--- config.mk ---
export PLATFORM = asap7
export DESIGN_NAME = mux_scan_n
export DESIGN_NICKNAME = d
export VERILOG_FILES = /design/src/rtl/mux_scan_n.sv
export SDC_FILE = /design/constraint.sdc
export NUM_CORES = 1
export LEC_CHECK = 0
export CORE_ASPECT_RATIO = 2
export CORE_UTILIZATION = 39
export CORNER = BC
export CTS_BUF_LIST = BUFx2_ASAP7_75t_R
export DETAILED_ROUTE_END_ITERATION = 10
export DONT_BUFFER_PORTS = 1
export PLACE_DENSITY = 0.55
export SLEW_MARGIN = 20
export SYNTH_ARGS = -nofsm -noshare
export SYNTH_HDL_FRONTEND = slang
export SYNTH_SLANG_ARGS = --single-unit
export TNS_END_PERCENT = 20
--- constraint.sdc ---
# times in ps, capacitances in fF
create_clock -name CLK -period 176 [get_ports CLK]
set_input_delay 8.8 -clock CLK [delete_from_list [all_inputs] [get_ports CLK]]
set_output_delay 8.8 -clock CLK [all_outputs]
set_load 3 [all_outputs]
--- src/rtl/mux_scan_n.sv ---
// Registered N-channel by W-bit multiplexer with manual select, round-robin
// scan with per-channel dwell, hold, and a sample-valid strobe.
module mux_scan_n #(
  parameter  int W     = 4,
  parameter  int N     = 4,
  parameter  int DWELL = 8,
  localparam int SW    = $clog2(N)
) (
  input  logic             CLK,
  input  logic             RST,
  input  logic [N*W-1:0]   D,
  input  logic [SW-1:0]    SEL,
  input  logic             MODE,
  input  logic             E,
  input  logic             HOLD,
  output logic [W-1:0]     Y,
  output logic [SW-1:0]    Y_CH,
  output logic             Y_VALID,
  output logic             SEL_ERR
);

  localparam int DW = (DWELL > 1) ? $clog2(DWELL) : 1;
  localparam logic [SW-1:0] LAST_CH = SW'(N - 1);
  localparam logic [DW-1:0] LAST_DW = DW'(DWELL - 1);

  typedef enum logic [1:0] {
    ST_DISABLED,
    ST_MANUAL,
    ST_SCAN
  } state_e;

  state_e          state_q, state_d;
  logic [SW-1:0]   chan_q, chan_d;
  logic [DW-1:0]   dwell_q, dwell_d;
  logic [W-1:0]    y_q, y_d;
  logic [SW-1:0]   y_ch_q, y_ch_d;
  logic            y_valid_q, y_valid_d;
  logic            sel_err_q, sel_err_d;

  logic [SW-1:0]   chan_cur;
  logic [DW-1:0]   dwell_cur;
  logic [W-1:0]    ch_data [N];

  for (genvar k = 0; k < N; k++) begin : g_ch
    assign ch_data[k] = D[k*W +: W];
  end

  always_comb begin
    state_d   = state_q;
    chan_d    = chan_q;
    dwell_d   = dwell_q;
    y_d       = y_q;
    y_ch_d    = y_ch_q;
    y_valid_d = 1'b0;
    sel_err_d = sel_err_q;
    // Entering scan from any other state restarts the rotation at channel 0.
    chan_cur  = (state_q == ST_SCAN) ? chan_q  : '0;
    dwell_cur = (state_q == ST_SCAN) ? dwell_q : '0;

    if (E) begin
      state_d   = ST_DISABLED;
      chan_d    = '0;
      dwell_d   = '0;
      y_d       = '0;
      y_ch_d    = '0;
      sel_err_d = 1'b0;
    end else if (HOLD) begin
      state_d = state_q;
    end else if (!MODE) begin
      state_d = ST_MANUAL;
      chan_d  = '0;
      dwell_d = '0;
      if (int'(SEL) < N) begin
        y_d       = ch_data[SEL];
        y_ch_d    = SEL;
        y_valid_d = 1'b1;
        sel_err_d = 1'b0;
      end else begin
        sel_err_d = 1'b1;
      end
    end else begin
      state_d   = ST_SCAN;
      sel_err_d = 1'b0;
      if (dwell_cur == '0) begin
        y_d       = ch_data[chan_cur];
        y_ch_d    = chan_cur;
        y_valid_d = 1'b1;
      end
      if (dwell_cur == LAST_DW) begin
        dwell_d = '0;
        chan_d  = (chan_cur == LAST_CH) ? '0 : chan_cur + 1'b1;
      end else begin
        dwell_d = dwell_cur + 1'b1;
        chan_d  = chan_cur;
      end
    end
  end

  always_ff @(posedge CLK or posedge RST) begin
    if (RST) begin
      state_q   <= ST_DISABLED;
      chan_q    <= '0;
      dwell_q   <= '0;
      y_q       <= '0;
      y_ch_q    <= '0;
      y_valid_q <= 1'b0;
      sel_err_q <= 1'b0;
    end else begin
      state_q   <= state_d;
      chan_q    <= chan_d;
      dwell_q   <= dwell_d;
      y_q       <= y_d;
      y_ch_q    <= y_ch_d;
      y_valid_q <= y_valid_d;
      sel_err_q <= sel_err_d;
    end
  end

  assign Y       = y_q;
  assign Y_CH    = y_ch_q;
  assign Y_VALID = y_valid_q;
  assign SEL_ERR = sel_err_q;

endmodule

Word level (Yosys, flattened, before mapping):

Index checks and enable logic that the tools add are counted.

* $add $sub $neg: 2
* $mul: 0
* div/mod/pow operators: 0
* magnitude comparators: 2
* equality and inequality tests: 5
* shift operators: 0
* muxes and demuxes: 34
* bitwise logic cells: 2
* reduce and logical (&&, ||, !) cells: 2

Operators with widths (count)
* 2-to-1 mux 4 bit: 8
* 2-to-1 mux 2 bit: 13
* binary-select mux 4 bit (select 2 bit): 2
* 2-to-1 mux 3 bit: 5
* >= comparator 3 bit, second input constant: 2
* 2-to-1 mux 1 bit: 6
* inverter 2 -> 3 bit: 2
* == test 2 bit, second input constant: 2
* adder 3 x 1 -> 3 bit, second input constant: 1
* == test 3 bit, second input constant: 1
* zero test 3 bit: 1
* != test 3 x 2 -> 1 bit, second input constant: 1
* adder 2 x 1 -> 2 bit, second input constant: 1
* != test 2 bit, second input constant: 1
* AND reduction 2 bit: 1

* register bits: 15
* latch bits: 0
* bits in writable memories: 0
* bits in read-only memories: 0
* input bits: 23
* output and inout bits: 8
* memories kept: 0

Longest topological paths before layout:

* depth after elaboration: 10
* depth in mapped cells: 7
* depth with buffers taken out: 5

Least setup slack after synthesis:

OpenSTA, ideal clock, no wires.

* path kind: register to register
* start: reg dwell_q[0]
* end: reg chan_q[1]
* data arrival time: 166.2 ps
* data required time: 160.8 ps
* setup slack: -5.4 ps
* cell stages (with the launch flop): 6
* buffers on the path: 0
* period minus slack after synthesis: 181.4 ps
* path through: DFFASRHQNx1 > OR3x1 > OR4x1 > XNOR2x1 > OR5x1 > OAI21x1

* longest elaborated chain between the ends: 6

Ends and longest elaborated chain
* from (decl): RTL line 34 `logic [DW-1:0] dwell_q, dwell_d;`
* from (signal assigned): RTL line 111 `dwell_q <= dwell_d;`
* 2-to-1 mux 3 bit: RTL line 58 `dwell_cur = (state_q == ST_SCAN) ? dwell_q : '0;`
* == test 3 bit: RTL line 89 `if (dwell_cur == LAST_DW) begin`
* 2-to-1 mux 2 bit: RTL line 89
* 2-to-1 mux 2 bit: RTL line 69 `end else if (!MODE) begin`
* 2-to-1 mux 2 bit: RTL line 67 `end else if (HOLD) begin`
* 2-to-1 mux 2 bit: RTL line 60 `if (E) begin`
* to (signal assigned): RTL line 110 `chan_q <= chan_d;`
* to (decl): RTL line 33 `logic [SW-1:0] chan_q, chan_d;`

No other way between the ends. The select of a mux whose other input is x is not followed.
A chain may end at the register's enable or synchronous reset.

Worst setup path after layout:

* start: reg state_q[1]
* end: reg chan_q[1]

* longest elaborated chain between the ends: 8

Ends and longest elaborated chain
* from (decl): RTL line 32 `state_e state_q, state_d;`
* from (signal assigned): RTL line 109 `state_q <= state_d;`
* == test 2 bit (*): RTL line 57, 58
* 2-to-1 mux 2 bit: RTL line 57 `chan_cur = (state_q == ST_SCAN) ? chan_q : '0;`
* adder 2 x 1 -> 2 bit / == test 2 bit (equally long branches): RTL line 91 `chan_d = (chan_cur == LAST_CH) ? '0 : chan_cur + 1'b1;`
* 2-to-1 mux 2 bit: RTL line 91
* 2-to-1 mux 2 bit (*): RTL line 89
* 2-to-1 mux 2 bit (*): RTL line 69
* 2-to-1 mux 2 bit (*): RTL line 67
* 2-to-1 mux 2 bit (*): RTL line 60

Every way passes the cells marked *; elsewhere a longest branch is shown, timed or not. The select of a mux whose other input is x is not followed.

==> key figures <==
Floorplan
  • Initial core utilization: 40.98%
  • Rows: 33
  • I/O pin count: 31
  • Die W: 6.608 µm
  • Die ar.: 74.12 µm²
  • CORE AREA: 40.42 µm²
  • Die Y: approximately 11 µm

Hold path
  • Hold Crit Class: in2reg

Drt
  • WL M4: 29 µm
  • Drt drc: 0
  • M2 Routed Length: ~110 µm
  • Number of DRC markers in iteration 0: 35
  • Final ANT Viol Nets: 0
  • Drt first pass iters: 4
  • Vias: 1339
  • DR WL M3: 213 µm
  • Routed wire length: a little under 400 µm
  • Drt wl/cell: 1.697 µm
  • DR vias/cell: 5.797

Global routing
  • First-pass GRT wire length: 606 µm
  • Vias in the first global route: 1313
  • GRT Util Overall: about 6.7%
  • GRT overflow: 0
  • Pin count of the biggest net entering global routing: 15

Timing
  • Rel. slew slack: 80.38%
  • FMAX: 5753 MHz
  • Fin Clk Skew: 2.143 ps
  • Final hold violations: 0
  • Worst slew pin tran: 62.78 ps
  • Final min period: 173.8 ps
  • RSZ-0062 raised after global routing: yes
  • Final setup vio count: 0
  • Max Slew Vio Count: 0
  • Final worst-path cycle share: 98.76%

Logic synthesis
  • Seq/Total Area, Yosys: 32.04%
  • Yosys top cell area share: 32.04%
  • Area leader, netlist: DFFASRHQNx1
  • FF+latch count, synth: 14
  • Syn. warnings: 1
  • Cell Area, Synth: roughly 17 µm²
  • Post-Synthesis Cells: 136
  • Top cells by area, synth: DFFASRHQNx1 32%, AO21x1 7.4%, AND2x2 6.9%
  • Syn avg cell area: 0.1218 µm²
  • Distinct cells, synth: 29

Worst setup path
  • Crit. End Element: flop
  • Kind of critical path: reg2reg
  • Worst Path Required: 195 ps
  • Arrival @ worst endpoint: 193 ps
  • CP Launch Type: flop
  • CP max FO: 5

Layout
  • N_diodes: 0
  • Fill cells: approximately 250
  • Most common cell after layout, fill and taps aside: INVx1
  • Final core occ: between 50% and 60%
  • Fin nets: 190
  • Most frequent cells in the layout: 15 x INVx1, 14 x DFFASRHQNx1, 14 x TIEHIx1, 13 x AND2x2, 13 x AO21x1
  • Layout cell share with drive strength beyond 1: 35.15%
  • Layout area overhead: 23.06%

Clock network
  • H-Tree Depth: 1
  • Worst-path clk slew: 18 ps
  • Maximum clock path buffer count: 2
  • Worst skew pair latency: 31 ps
  • Number of buffers created by CTS: 3
  • CTS root buffer: BUFx2
  • Clk sinks: 14
  • CTS tree: done

Placement
  • DP HPWL: 325.6 µm
  • Buffers on Ports: 0
  • Routability cong.: between 0.5 and 0.6

Pwr
  • Pwr dens: 10950 nW/µm²
  • P_leak: 10.49 nW
  • Worst VDD drop: 4014 µV
  • Total Power: 0.2232 mW

Run status
  • Status: finished, final reports clean

Flow run
  • Max-cap viol count: 0
## sequential cells by signal, summed over array words and instances, names as in the netlist
signal and cells:
chan_q 2, state_q 2, Y_CH 2, Y_VALID 1, dwell_q 3, Y 4
## worst max-delay path, cell delays in order (launching register included)
cell and delay, ps:
DFFASRHQNx1 54, BUFx6f 20, OR4x1 30, XNOR2x1 16, OR5x1 35, OAI21x1 7
## layer usage
layer  track usage (%)  share of wire (%)  vias up
M1                   -                  -      516
M2               10.42                 29      717
M3               15.26                 54       80
M4               1.964                7.4       26
M5               4.533                9.2        0
M6                   0                  0        0
M7                   0                  0        -
## area by class of cell
| class | count | area (µm²) | area share (%) |
|---|---|---|---|
| flip-flops and latches | 14 | 5.307 | 26.04 |
| repair buffers | 21 | 1.968 | 9.657 |
| clock buffers | 3 | 0.2187 | 1.073 |
| tie cells | 15 | 0.6561 | 3.219 |
| inverters | 18 | 0.8748 | 4.292 |
| well taps | 66 | 1.925 | 9.442 |
| multi-input cells | 94 | 9.433 | 46.28 |
## worst paths after layout
kind / from / to / slack [ps] / cells past startpoint
worst min register to register: Y_CH[0] / Y_CH[0] / 38 / 1
worst max-delay path: state_q[1] / chan_q[1] / 2 / 5
worst min-delay path: HOLD / state_q[0] / 3 / 2
max in group asynchronous: RST / dwell_q[0] / 156 / 4
worst max register to register: state_q[1] / chan_q[1] / 2 / 5
min in group asynchronous: RST / Y[0] / 8 / 4
## Yosys cell counts, drive strengths merged
master,number
XNOR2,1
AOI21,5
AND3,7
TIELO,1
NAND2,4
AO21,14
AO221,4
OR4,7
OAI21,6
AND2,13
OR2,1
DFFASRHQN,14
OAI22,1
OR5,1
OR3,9
NOR2,5
TIEHI,1
INV,18
AND4,1
BUF,8
OA21,10
OA211,5
## kinds of logic after synthesis
logic type      share of synthesized area (%)
other cells                            0.5282
buf+inv                                 10.56
compound gates                          29.23
xor+xnor                                1.056
flops                                   32.04
simple gates                            26.58
## report_power, final
| group | switching, mW | internal, mW | total [mW] | leakage, nW |
|---|---|---|---|---|
| Clock | 0.0373 | 0.0232 | 0.0604 | 0.130 |
| Sequential | 0.00473 | 0.0818 | 0.0865 | 1.47 |
| Combinational | 0.0394 | 0.0368 | 0.0763 | 8.89 |
## what timing repair did
item / CTS / global route
pin swaps: 0 / 4
endpoints found under the setup margin: 3 / 6
hold endpoints to repair: 26 / 0
resized for setup: 1 / 1
setup buffers: 1 / 4
hold buffers: 7 / 0
## through the flow
step	cells	setup TNS [ps]	area, µm²	hold slack [ps]	setup WS (ps)
2_1_floorplan	149	-0.9935	17.13	12.84	-0.9935
3_3_place_gp	216	0	19.14	5.522	2.505
3_5_place_dp	216	0	19.14	5.625	1.822
4_1_cts	227	0	19.97	2.170	0.8951
5_1_grt	231	-1.359	20.38	1.431	-1.359
6_report	231	0	20.38	3.072	2.176
Power figures use the tool's default switching activity.
